$ cat config.mk
export PLATFORM = ihp-sg13g2
export DESIGN_NAME = wb_memtest_master_flat
export DESIGN_NICKNAME = d
export VERILOG_FILES = /design/src/rtl/wb_memtest_master_if.sv /design/src/rtl/wb_memtest_master.sv /design/src/flat_wrapper.sv
export SDC_FILE = /design/constraint.sdc
export NUM_CORES = 1
export LEC_CHECK = 0
export BUFFER_PORTS_ARGS = -buffer_cell sg13g2_buf_4
export CAP_MARGIN = 10
export CORE_MARGIN = 17
export CORE_UTILIZATION = 60
export CTS_CLUSTER_SIZE = 5
export DETAILED_ROUTE_END_ITERATION = 6
export GPL_ROUTABILITY_DRIVEN = 1
export GPL_TIMING_DRIVEN = 1
export PLACE_DENSITY = 0.92
export SLEW_MARGIN = 20
export SYNTH_ARGS = -nofsm -noshare
export SYNTH_HDL_FRONTEND = slang
export SYNTH_SLANG_ARGS = --single-unit
$ cat constraint.sdc
create_clock -name wb_clk_i -period 3.79 [get_ports wb_clk_i]
set_clock_uncertainty 0.1 [all_clocks]
set_input_delay 0.379 -clock wb_clk_i [delete_from_list [all_inputs] [get_ports wb_clk_i]]
set_output_delay 0.379 -clock wb_clk_i [all_outputs]
set_load 0.005 [all_outputs]
$ cat src/rtl/wb_memtest_master_if.sv
// Wishbone B3 classic-cycle bus between the memory-test initiator and the DDR2 slave.
// Signal names follow the initiator's point of view.
interface wb_memtest_master_if;
    logic        wb_cyc_o;
    logic        wb_stb_o;
    logic        wb_we_o;
    logic [3:0]  wb_sel_o;
    logic [31:0] wb_adr_o;
    logic [31:0] wb_dat_o;
    logic [31:0] wb_dat_i;
    logic        wb_ack_i;

    modport master (
        output wb_cyc_o, wb_stb_o, wb_we_o, wb_sel_o, wb_adr_o, wb_dat_o,
        input  wb_dat_i, wb_ack_i
    );

    modport slave (
        input  wb_cyc_o, wb_stb_o, wb_we_o, wb_sel_o, wb_adr_o, wb_dat_o,
        output wb_dat_i, wb_ack_i
    );
endinterface

$ cat src/rtl/wb_memtest_master.sv
// Wishbone memory tester: writes an address-derived pattern over a word range, reads it back and compares.
// Optional MEMTEST_STOP_ON_ERR_EN ends the test on the first read mismatch.
module wb_memtest_master #(
    parameter logic [31:0] BASE_ADDR = 32'h0000_0000,
    parameter int unsigned WORDS     = 1024,
    parameter int unsigned TIMEOUT   = 4096
) (
    input  logic                   wb_clk_i,
    input  logic                   rst_n,
    input  logic                   start,
    input  logic [31:0]            seed,
    output logic                   busy,
    output logic                   done,
    output logic                   pass,
    output logic                   timeout,
    output logic [15:0]            err_count,
    output logic [31:0]            first_err_addr,
    wb_memtest_master_if.master    wb
);

    typedef enum logic [2:0] {IDLE, WR, WGAP, RD, RGAP, FIN} state_t;

    localparam logic [31:0] BASE_W   = {BASE_ADDR[31:2], 2'b00};
    localparam logic [23:0] LAST_IDX = 24'(WORDS - 1);
    localparam int          TW       = $clog2(TIMEOUT);
    localparam logic [TW-1:0] TMO_MAX = TW'(TIMEOUT - 1);

    state_t        state;
    logic [23:0]   idx;
    logic [TW-1:0] tmo;
    logic [31:0]   seed_q;
    logic [31:0]   cur_adr;
    logic          rd_bad;

    function automatic logic [31:0] pat(input logic [15:0] w, input logic [31:0] s);
        return {w, ~w} ^ s;
    endfunction

    assign cur_adr = BASE_W + {6'd0, idx, 2'b00};
    // Compare against the registered address: it holds the word being acked.
    assign rd_bad  = (wb.wb_dat_i != pat(wb.wb_adr_o[17:2], seed_q));

    always_ff @(posedge wb_clk_i or negedge rst_n) begin
        if (!rst_n) begin
            state          <= IDLE;
            idx            <= '0;
            tmo            <= '0;
            seed_q         <= '0;
            busy           <= 1'b0;
            done           <= 1'b0;
            pass           <= 1'b0;
            timeout        <= 1'b0;
            err_count      <= '0;
            first_err_addr <= '0;
            wb.wb_cyc_o    <= 1'b0;
            wb.wb_stb_o    <= 1'b0;
            wb.wb_we_o     <= 1'b0;
            wb.wb_sel_o    <= '0;
            wb.wb_adr_o    <= '0;
            wb.wb_dat_o    <= '0;
        end else begin
            done <= 1'b0;
            case (state)
                IDLE: begin
                    if (start) begin
                        seed_q         <= seed;
                        idx            <= '0;
                        err_count      <= '0;
                        first_err_addr <= '0;
                        timeout        <= 1'b0;
                        pass           <= 1'b0;
                        busy           <= 1'b1;
                        state          <= WR;
                    end
                end

                // First cycle in WR/RD is a setup cycle with the bus still idle,
                // which guarantees two strobe-low cycles between accesses.
                WR, RD: begin
                    if (!wb.wb_stb_o) begin
                        wb.wb_cyc_o <= 1'b1;
                        wb.wb_stb_o <= 1'b1;
                        wb.wb_we_o  <= (state == WR);
                        wb.wb_sel_o <= 4'hF;
                        wb.wb_adr_o <= cur_adr;
                        wb.wb_dat_o <= (state == WR) ? pat(cur_adr[17:2], seed_q) : 32'h0;
                        tmo         <= '0;
                    end else if (wb.wb_ack_i || tmo == TMO_MAX) begin
                        wb.wb_cyc_o <= 1'b0;
                        wb.wb_stb_o <= 1'b0;
                        wb.wb_we_o  <= 1'b0;
                        wb.wb_sel_o <= '0;
                        wb.wb_adr_o <= '0;
                        wb.wb_dat_o <= '0;
                        if (!wb.wb_ack_i) begin
                            timeout <= 1'b1;
                            state   <= FIN;
                        end else if (state == WR) begin
                            state <= WGAP;
                        end else begin
                            if (rd_bad) begin
                                if (err_count != 16'hFFFF)
                                    err_count <= err_count + 16'd1;
                                if (err_count == 16'd0)
                                    first_err_addr <= wb.wb_adr_o;
                            end
`ifdef MEMTEST_STOP_ON_ERR_EN
                            state <= rd_bad ? FIN : RGAP;
`else
                            state <= RGAP;
`endif
                        end
                    end else begin
                        tmo <= tmo + TW'(1);
                    end
                end

                WGAP: begin
                    if (idx == LAST_IDX) begin
                        idx   <= '0;
                        state <= RD;
                    end else begin
                        idx   <= idx + 24'd1;
                        state <= WR;
                    end
                end

                RGAP: begin
                    if (idx == LAST_IDX) begin
                        state <= FIN;
                    end else begin
                        idx   <= idx + 24'd1;
                        state <= RD;
                    end
                end

                FIN: begin
                    pass  <= (err_count == 16'd0) && !timeout;
                    done  <= 1'b1;
                    busy  <= 1'b0;
                    state <= IDLE;
                end

                default: state <= IDLE;
            endcase
        end
    end

endmodule

$ cat src/flat_wrapper.sv
// flat-port wrapper written by rule: the top's interface ports become plain ports
module wb_memtest_master_flat 
#(
    parameter logic [31:0] BASE_ADDR = 32'h0000_0000,
    parameter int unsigned WORDS     = 1024,
    parameter int unsigned TIMEOUT   = 4096
)
  (wb_clk_i, rst_n, start, seed, busy, done, pass, timeout, err_count, first_err_addr, wb_wb_cyc_o, wb_wb_stb_o, wb_wb_we_o, wb_wb_sel_o, wb_wb_adr_o, wb_wb_dat_o, wb_wb_dat_i, wb_wb_ack_i);
  wb_memtest_master_if wb_i ();
  input  logic wb_clk_i;
  input  logic rst_n;
  input  logic start;
  input  logic [31:0] seed;
  output logic busy;
  output logic done;
  output logic pass;
  output logic timeout;
  output logic [15:0] err_count;
  output logic [31:0] first_err_addr;
  output wire logic [$bits(wb_i.wb_cyc_o)-1:0] wb_wb_cyc_o;
  output wire logic [$bits(wb_i.wb_stb_o)-1:0] wb_wb_stb_o;
  output wire logic [$bits(wb_i.wb_we_o)-1:0] wb_wb_we_o;
  output wire logic [$bits(wb_i.wb_sel_o)-1:0] wb_wb_sel_o;
  output wire logic [$bits(wb_i.wb_adr_o)-1:0] wb_wb_adr_o;
  output wire logic [$bits(wb_i.wb_dat_o)-1:0] wb_wb_dat_o;
  input wire logic [$bits(wb_i.wb_dat_i)-1:0] wb_wb_dat_i;
  input wire logic [$bits(wb_i.wb_ack_i)-1:0] wb_wb_ack_i;
  assign wb_wb_cyc_o = wb_i.wb_cyc_o;
  assign wb_wb_stb_o = wb_i.wb_stb_o;
  assign wb_wb_we_o = wb_i.wb_we_o;
  assign wb_wb_sel_o = wb_i.wb_sel_o;
  assign wb_wb_adr_o = wb_i.wb_adr_o;
  assign wb_wb_dat_o = wb_i.wb_dat_o;
  assign wb_i.wb_dat_i = wb_wb_dat_i;
  assign wb_i.wb_ack_i = wb_wb_ack_i;
  wb_memtest_master #(.BASE_ADDR(BASE_ADDR), .WORDS(WORDS), .TIMEOUT(TIMEOUT)) u_core (.wb_clk_i(wb_clk_i), .rst_n(rst_n), .start(start), .seed(seed), .busy(busy), .done(done), .pass(pass), .timeout(timeout), .err_count(err_count), .first_err_addr(first_err_addr), .wb(wb_i));
endmodule
==> results of run 1 <==
cells in the mapped netlist:
cell type  count
a21o_1         8
a21oi_1       17
a221oi_1       1
a22oi_1       35
and2_1        29
and2_2         1
and3_1         5
and4_1         5
and4_2         1
buf_1         61
buf_16         1
buf_2         17
buf_4         13
buf_8          7
dfrbpq_1     174
inv_1         49
inv_2          1
mux2_1        58
nand2_1       71
nand2b_1      12
nand3_1       30
nand3b_1       3
nand4_1       25
nor2_1        48
nor2_2         1
nor2b_1        7
nor2b_2        1
nor3_1         7
nor3_2         1
nor4_1        11
o21ai_1       80
or2_1         10
or3_1          4
or4_1          2
tielo          1
xnor2_1       58
xor2_1        51
flip-flops by register name, indices dropped and copies added (netlist names), 3 cells and up:
name	cells
u_core.seed_q	32
u_core.tmo	12
u_core.err_count	16
u_core.state	3
u_core.wb.wb_dat_o	32
u_core.idx	24
u_core.first_err_addr	24
u_core.wb.wb_adr_o	24
layer usage:
metal	vias to the layer above	GRT usage (%)	wire [um]
Metal1	3604	-	-
Metal2	3601	32.6	19200
Metal3	380	18.2	15100
Metal4	8	1.08	2890
Metal5	-	0	33
critical path: stages (launching register included):
cell	delay [ns]
dfrbpq_1	0.27
xor2_1	0.16
xnor2_1	0.12
nand4_1	0.17
nor4_1	0.38
and4_1	0.36
nand2b_1	0.25
buf_1	0.27
buf_1	0.26
mux2_1	0.21
cell families (layout without fill, tap and decap cells):
logic type | count (synthesis) | in the layout | share of synthesized area [%]
and+or+nand+nor | 274 | 274 | 15.0
DFF | 174 | 174 | 52.5
buffers and inverters | 149 | 364 | 7.82
AOI/OAI and AO/OA | 141 | 141 | 8.47
xor gates and xnor gates | 109 | 109 | 9.74
muxes | 58 | 58 | 6.48
other | 1 | 16 | 0.0447
report_power, final:
part / switching, mW / internal, mW
logic: 0.810 / 0.753
clock network: 0.612 / 1.26
registers: 0.266 / 3.08
worst paths after layout:
check / cells past startpoint / endpoint / slack, ns / startpoint
setup / recovery: 9 / u_core.first_err_addr[18]$_DFFE_PN0P_ / 1.11 / u_core.wb.wb_adr_o[15]$_DFFE_PN0P_
hold reg to reg: 2 / u_core.wb.wb_dat_o[6]$_DFFE_PN0P_ / 0.19 / u_core.wb.wb_dat_o[6]$_DFFE_PN0P_
hold / removal: 3 / u_core.seed_q[22]$_DFFE_PN0P_ / 0.07 / seed[22]
max in group asynchronous: 5 / u_core.seed_q[3]$_DFFE_PN0P_ / 2.50 / rst_n
setup reg to reg: 9 / u_core.first_err_addr[18]$_DFFE_PN0P_ / 1.11 / u_core.wb.wb_adr_o[15]$_DFFE_PN0P_
min in group asynchronous: 1 / u_core.tmo[2]$_DFFE_PN0P_ / 0.11 / rst_n
layout make-up:
| class | count | area share, % |
|---|---|---|
| Clock buffer | 49 | 7.51 |
| Clock inverter | 14 | 0.380 |
| Inverter | 50 | 1.37 |
| Multi-Input combinational cell | 582 | 32.2 |
| Sequential cell | 174 | 42.6 |
| Tie cell | 16 | 0.580 |
| Timing Repair Buffer | 251 | 15.4 |
per-stage QoR:
stage,cells,worst slack (ns)
after floorplan,921,2.09
after global placement,1073,1.23
after detailed placement,1073,1.01
after CTS,1136,1.14
after global routing,1136,1.03
final,1136,1.11
==> results.cfg, run 1 <==
[worst_setup_path]
crit_type = flop to flop
start_kind = flop
cp_max_fo = 8
required_ns = 3.95
end_kind = flop
cp.arrival_ns = 2.85

[global_route]
grt_start_max_net_pins = 17
grt_pass1_wl_mm = 56.7
grt_pass1_vias = 7495
grtUsageTotal_pct = 12.5
overflow = 0
antenna_found_initial = 0

[sta]
setup_tns_ns = 0
rsz0062_at_grt = false
whs_ns = 0.0690
setup_viol = 0
min_period_ns = 2.68
tightest_slew_ns = 0.602
slew_headroom_pct = 76.0
min_period_over_period_pct = 70.8
fanout_violations = 1
max_freq_ghz = 0.373
finalHoldViolCount = 0
slew_viol_final = 0

[placement]
dpl-instance-area_um2 = 18400
gp_congestion = 0.515
io_buffers = 174
dp_hpwl_mm = 27.2

[cts]
cts_sinks = 174
ctsRootBufferMaster = buf_8
clkTransAtPathRegs_ns = 0.03
clock_latency_ns = 0.38
numCtsBuffers = 49
ctsHoldBuffers = 0
cts_setup_buffers = 0
cts.path.max_buffers = 3
cts-htree-levels = 5
cts_tree = built
cts_resized = 0

[outcome]
status = finished, violations left
violations = max-fanout violations

[drt]
via_per_inst = 6.68
drt_iter0_drc = 761
via_count = 7593
final_antenna_net_count = 0
totalWireLength_mm = 37.3
drt-pass1-iter-count = 5
routedWlPerCell_um = 32.8
route.detailed.drc = 0

[logic_synthesis]
ys_warn_count = 1
synth_largest_area_cell = dfrbpq_1
ys_ff_latch = 174
synth_cells = 906
synth_cell_type_count = 37
synth_area_leaders = dfrbpq_1 (52%), mux2_1 (6.5%), xnor2_1 (5.2%)
avgSynthCellArea_um2 = 17.9
ys_seq_area_share_pct = 52.5
synth_top_area_share_pct = 52.5
synthesis.area_um2 = 16300

[die]
dieArea_um2 = 39400
nWellTaps = 0
core-area_um2 = 26700
ioPinCount = 191
fp.dieH_um = 199
start_util_pct = 60.9
fp-row-count = 43
dieWidth_um = 199

[cells_and_area]
final_cell_mix = buf_4 (174), dfrbpq_1 (174), o21ai_1 (80)
layout.nets = 1192
drive_above_1_share_pct = 20.2
antenna_cells = 0
area.sequential_um2 = 8520
syn_to_final_growth_pct = 23.2
finish.instance_area_um2 = 20000
post-route-util_pct = 75.1
fill_cells = 988
multi_input_area_um2 = 6450

[pwr]
power.total_mw = 6.78
ir_drop_v = 0.00427
power.leakage_nw = 606
power_density_nw_per_um2 = 339

[job]
drv_cap = 0

[worst_hold_path]
hold_class = input port to flop
(Power assumes the default switching activity.)
==> run 2: changes to the inputs <==
- ABC_AREA: unset -> 1
- CORE_UTILIZATION: 60 -> 56
- PLACE_DENSITY: 0.92 -> 0.87
- clock period: 3.79 -> 2.7 ns (I/O delays scaled with it)
==> results.cfg, run 2 <==
[placement]
io_buffers = 174
dp_cells = 1167
gp_congestion = 0.541
dp_hpwl_mm = 27.7

[cts]
cts_resized = 0
ctsHoldBuffers = 33
clock_latency_ns = 0.37
cts_tree = built
cts-htree-levels = 5
clkTransAtPathRegs_ns = 0.03
cts_setup_buffers = 0
ctsRootBufferMaster = buf_8
numCtsBuffers = 49
cts.path.max_buffers = 3
cts_sinks = 174

[logic_synthesis]
ys_warn_count = 1
synth_largest_area_cell = dfrbpq_1
synthesis.area_um2 = 15900
synth.most_common_cell = dfrbpq_1
synth_simple_gate_area_share_pct = 21.1
synth_flop_cell = dfrbpq_1
synth_mux_area_share_pct = 3.64
synth_cells = 971
synth_comb_area_leader = simple AND/OR/NAND/NOR gates
synth_cell_type_count = 34
synth_xor_area_share_pct = 7.29
synth_compound_area_share_pct = 7.12
ys_seq_area_share_pct = 53.5
ys_top_cells_by_count = dfrbpq_1 (174), nand2_1 (127), inv_1 (101), o21ai_1 (95), nor2_1 (81)
synth_area_leaders = dfrbpq_1 (53%), nand2_1 (5.8%), o21ai_1 (5.4%)
avgSynthCellArea_um2 = 16.4
synth_top_area_share_pct = 53.5
ys_ff_latch = 174

[global_route]
grt_pass1_wl_mm = 57.2
grt_start_max_net_pins = 17
overflow = 0
antenna_found_initial = 0
grtUsageTotal_pct = 12.1
grt_pass1_vias = 7765

[outcome]
status = finished, violations left
violations = max-fanout violations

[cells_and_area]
multi_input_area_um2 = 6240
fill_cells = 1075
layout.nets = 1319
drive_above_1_share_pct = 21.5
final_cell_mix = buf_4 (174), dfrbpq_1 (174), nand2_1 (127)
stdcell_count = 1263
area.sequential_um2 = 8520
syn_to_final_growth_pct = 29.4
antenna_cells = 0
top_regs = u_core.seed_q (32), u_core.wb.wb_dat_o (32)

[worst_setup_path]
crit_type = flop to flop
end_kind = flop
critPathBufInv = 2
path_cells = xor2_1 -> nand2b_1 -> nand3_1 -> nor2_1 -> nand2_1 -> nor2_1 -> nand2_1 -> nand2_1 -> nor2b_2 -> buf_1 -> buf_1 -> nand3_1 -> o21ai_1
cp_common_cell = nand2_1
cpMaxStageDelayCell = dfrbpq_1
cp_top_family = simple AND/OR/NAND/NOR gates
start_kind = flop
cp_slowest_stage_delay_ns = 0.28
cp_max_fo = 8
required_ns = 2.83
cp.arrival_ns = 2.42

[sta]
tightest_slew_ns = 0.440
finalHoldViolCount = 0
rsz0062_at_grt = false
slew_headroom_pct = 82.5
slew_viol_final = 0
setup_tns_ns = 0
min_period_ns = 2.30
min_period_over_period_pct = 85.0
setup_viol = 0
fanout_violations = 1
max_freq_ghz = 0.436

[drt]
via_per_inst = 6.24
totalWireLength_mm = 37.6
final_antenna_net_count = 0
drt-pass1-iter-count = 5
highest_layer = Metal5
wl_metal2_mm = 19.8
drt_iter0_drc = 630
wl_metal3_mm = 15.4
via_count = 7881
wl_metal4_mm = 2.32
routedWlPerCell_um = 29.8
route.detailed.drc = 0

[job]
drv_cap = 0

[pwr]
power_density_nw_per_um2 = 487
ir_drop_v = 0.0187
power.leakage_nw = 655

[die]
fp.dieH_um = 203
fp-row-count = 44
dieArea_um2 = 41100
ioPinCount = 191
core-area_um2 = 27900
start_util_pct = 57.0
dieWidth_um = 203
nWellTaps = 0

[worst_hold_path]
hold_class = input port to flop
run 2: cell types whose count changed after synthesis, sizes merged, moves of 26 or more:
| cell | before | now |
|---|---|---|
| a22oi | 35 | 2 |
| and2 | 30 | 2 |
| buf | 99 | 63 |
| inv | 50 | 105 |
| mux2 | 58 | 32 |
| nand2 | 71 | 152 |
| nand3 | 30 | 58 |
| nor2 | 49 | 89 |
| nor3 | 8 | 55 |
run 2: area by class of cell:
| class | instances | share of cell area (%) |
|---|---|---|
| sequential | 174 | 41.3 |
| multi-input combinational | 628 | 30.3 |
| clock buffer | 49 | 7.30 |
| clock inverter | 14 | 0.370 |
| tie | 16 | 0.563 |
| inverter | 105 | 2.81 |
| timing repair buffer | 277 | 17.3 |
run 2: worst paths after layout:
check / startpoint / end / slack, ns / cells past startpoint
worst max-delay path: u_core.wb.wb_adr_o[14]$_DFFE_PN0P_ / u_core.first_err_addr[14]$_DFFE_PN0P_ / 0.40 / 13
worst min-delay path: wb_wb_ack_i / u_core.timeout$_DFFE_PN0P_ / 0.09 / 4
worst max register to register: u_core.wb.wb_adr_o[14]$_DFFE_PN0P_ / u_core.first_err_addr[14]$_DFFE_PN0P_ / 0.40 / 13
worst min register to register: u_core.tmo[7]$_DFFE_PN0P_ / u_core.tmo[7]$_DFFE_PN0P_ / 0.20 / 2
max in group asynchronous: rst_n / u_core.first_err_addr[2]$_DFFE_PN0P_ / 1.63 / 5
min in group asynchronous: rst_n / u_core.tmo[10]$_DFFE_PN0P_ / 0.15 / 2
run 2: power by group:
part / internal (mW) / switching (mW) / total [mW]
Sequential: 4.40 / 0.390 / 4.79
Combinational: 1.22 / 1.40 / 2.62
Clock: 1.77 / 0.855 / 2.63
Total: 7.39 / 2.64 / 10.0
run 2: cell families after synthesis:
family	Yosys count
AND/OR/NAND/NOR	394
buffers and inverters	168
flip-flops	174
multiplexers	32
XOR/XNOR	80
AO/OA/AOI/OAI	122
other	1
run 2: tightest hold or removal path, cell delays in order:
cell and delay [ns]:
buf_4 0.07, inv_1 0.05, nand3_1 0.07, a21oi_1 0.06
run 2: metrics by stage:
step           worst slack [ns]  hold slack (ns)  total power [mW]  util (%)  cell area [um2]
3_3_place_gp              0.507            0.181              7.23      66.2            18500
6_report                  0.404           0.0925              10.0      73.8            20600
5_1_grt                   0.237           0.0806              10.4      73.8            20600
3_5_place_dp              0.499            0.183              7.31      66.2            18500
4_1_cts                   0.478           0.0798              9.98      73.8            20600
2_1_floorplan              1.11            0.164              6.33         -            16000
run 2: routing by layer:
metal | GRT usage (%) | up-vias
Metal5 | 0 | -
Metal4 | 0.628 | 4
Metal3 | 17.6 | 341
Metal2 | 32.2 | 3717
Metal1 | - | 3819
==> run 3: changes to the inputs <==
- BUFFER_PORTS_ARGS: -buffer_cell sg13g2_buf_4 -> unset
- CORE_UTILIZATION: 56 -> 60
- DONT_BUFFER_PORTS: unset -> 1
- PLACE_DENSITY: 0.87 -> 0.86
==> results.cfg, run 3 (synthesis results as in run 2) <==
[sta]
max_freq_ghz = 0.446
slew_viol_final = 0
rsz0062_at_grt = false
min_period_over_period_pct = 83.0
whs_ns = -0.0645
setup_tns_ns = 0
finalHoldViolCount = 110
fanout_violations = 1
setup_viol = 0
setup_ws_ns = 0.458
min_period_ns = 2.24
slew_headroom_pct = 87.1
tightest_slew_ns = 0.323

[placement]
gp_congestion = 0.507
pre_cts_ws_ns = 0.500
dp_hpwl_mm = 24.6
dpl-instance-area_um2 = 15800
dp_cells = 969
io_buffers = 0

[die]
fp-row-count = 42
start_util_pct = 61.9
dieArea_um2 = 38800
nWellTaps = 0
fp.dieH_um = 197
ioPinCount = 191
core-area_um2 = 25800
dieWidth_um = 197

[cts]
cts_setup_buffers = 0
cts-htree-levels = 5
cts_sinks = 174
cts.path.max_buffers = 3
numCtsBuffers = 49
ctsHoldBuffers = 34
ctsRootBufferMaster = buf_8
clock_latency_ns = 0.38
clkTransAtPathRegs_ns = 0.03
cts_resized = 0
cts_tree = built

[cells_and_area]
layout.nets = 1122
mostFrequentLayoutCell = dfrbpq_1
antenna_cells = 0
finish.instance_area_um2 = 17900
top_regs = u_core.seed_q (32), u_core.wb.wb_dat_o (32)
final_cell_mix = dfrbpq_1 (174), nand2_1 (127), inv_1 (115)
post-route-util_pct = 69.6
stdcell_count = 1066
drive_above_1_share_pct = 9.19
syn_to_final_growth_pct = 12.5

[worst_setup_path]
cp_max_fo = 8
cpMaxStageDelayCell = nand3_1
end_kind = flop
crit_type = flop to flop
start_kind = flop
path_cells = nand2_2 -> nor3_2 -> nand4_1 -> nor3_2 -> nand4_1 -> nor3_2 -> nand3_1 -> nand2_2 -> buf_1 -> nand2_1 -> nand2_1
cp_common_cell = nor3_2
required_ns = 2.85
cp_slowest_stage_delay_ns = 0.28
cp.arrival_ns = 2.39

[drt]
via_count = 6959
route.detailed.drc = 0
drt-pass1-iter-count = 4
drt_iter0_drc = 506
final_antenna_net_count = 0
via_per_inst = 6.53
totalWireLength_mm = 34.4
routedWlPerCell_um = 32.3

[pwr]
power.total_mw = 9.58
power_density_nw_per_um2 = 534
power.leakage_nw = 623
ir_drop_v = 0.0135

[global_route]
grtUsageTotal_pct = 11.9
overflow = 0
grt_start_max_net_pins = 175
grt_pass1_wl_mm = 52.7
antenna_found_initial = 0
grt_pass1_vias = 7034

[outcome]
violations = negative hold slack, max-fanout violations
status = finished, violations left

[job]
drv_cap = 0

[worst_hold_path]
hold_class = input port to async pin
==> run 3: final timing paths <==
kind / from / endpoint / slack, ns / depth (start not counted)
worst max-delay path: u_core.err_count[0]$_DFFE_PN0P_ / u_core.err_count[4]$_DFFE_PN0P_ / 0.46 / 11
worst min-delay path: rst_n / u_core.tmo[10]$_DFFE_PN0P_ / -0.06 / 0
worst max register to register: u_core.err_count[0]$_DFFE_PN0P_ / u_core.err_count[4]$_DFFE_PN0P_ / 0.46 / 11
worst min register to register: u_core.tmo[7]$_DFFE_PN0P_ / u_core.tmo[7]$_DFFE_PN0P_ / 0.19 / 2
max in group asynchronous: rst_n / u_core.wb.wb_dat_o[8]$_DFFE_PN0P_ / 2.45 / 0
min in group wb_clk_i: wb_wb_ack_i / u_core.state[0]$_DFFE_PN0P_ / 0.05 / 3
==> run 3: metal layers <==
layer / vias to the layer above / routed length (um) / GRT usage (%)
Metal5: - / 2 / 0
Metal4: 2 / 1960 / 1.03
Metal3: 235 / 14300 / 17.4
Metal2: 3292 / 18200 / 30.5
Metal1: 3430 / - / -
==> run 3: final cells by class <==
| cell class | count | area (um2) |
|---|---|---|
| inverter | 105 | 579 |
| multi-input combinational | 628 | 6240 |
| clock inverter | 14 | 76.2 |
| clock buffer | 49 | 1500 |
| fill | 1096 | 7820 |
| timing repair buffer | 80 | 891 |
| tie | 16 | 116 |
| sequential | 174 | 8520 |
==> run 3: report_power, final <==
| part | total, mW | internal (mW) | switching (mW) |
|---|---|---|---|
| logic | 2.13 | 0.878 | 1.26 |
| clock network | 2.62 | 1.77 | 0.851 |
| registers | 4.82 | 4.40 | 0.424 |
==> run 3: critical path, delay by kind of cell (launching register included) <==
kind          cells  cell delay (ns)
buf+inv           1             0.26
flops             1             0.26
simple gates     10             1.50
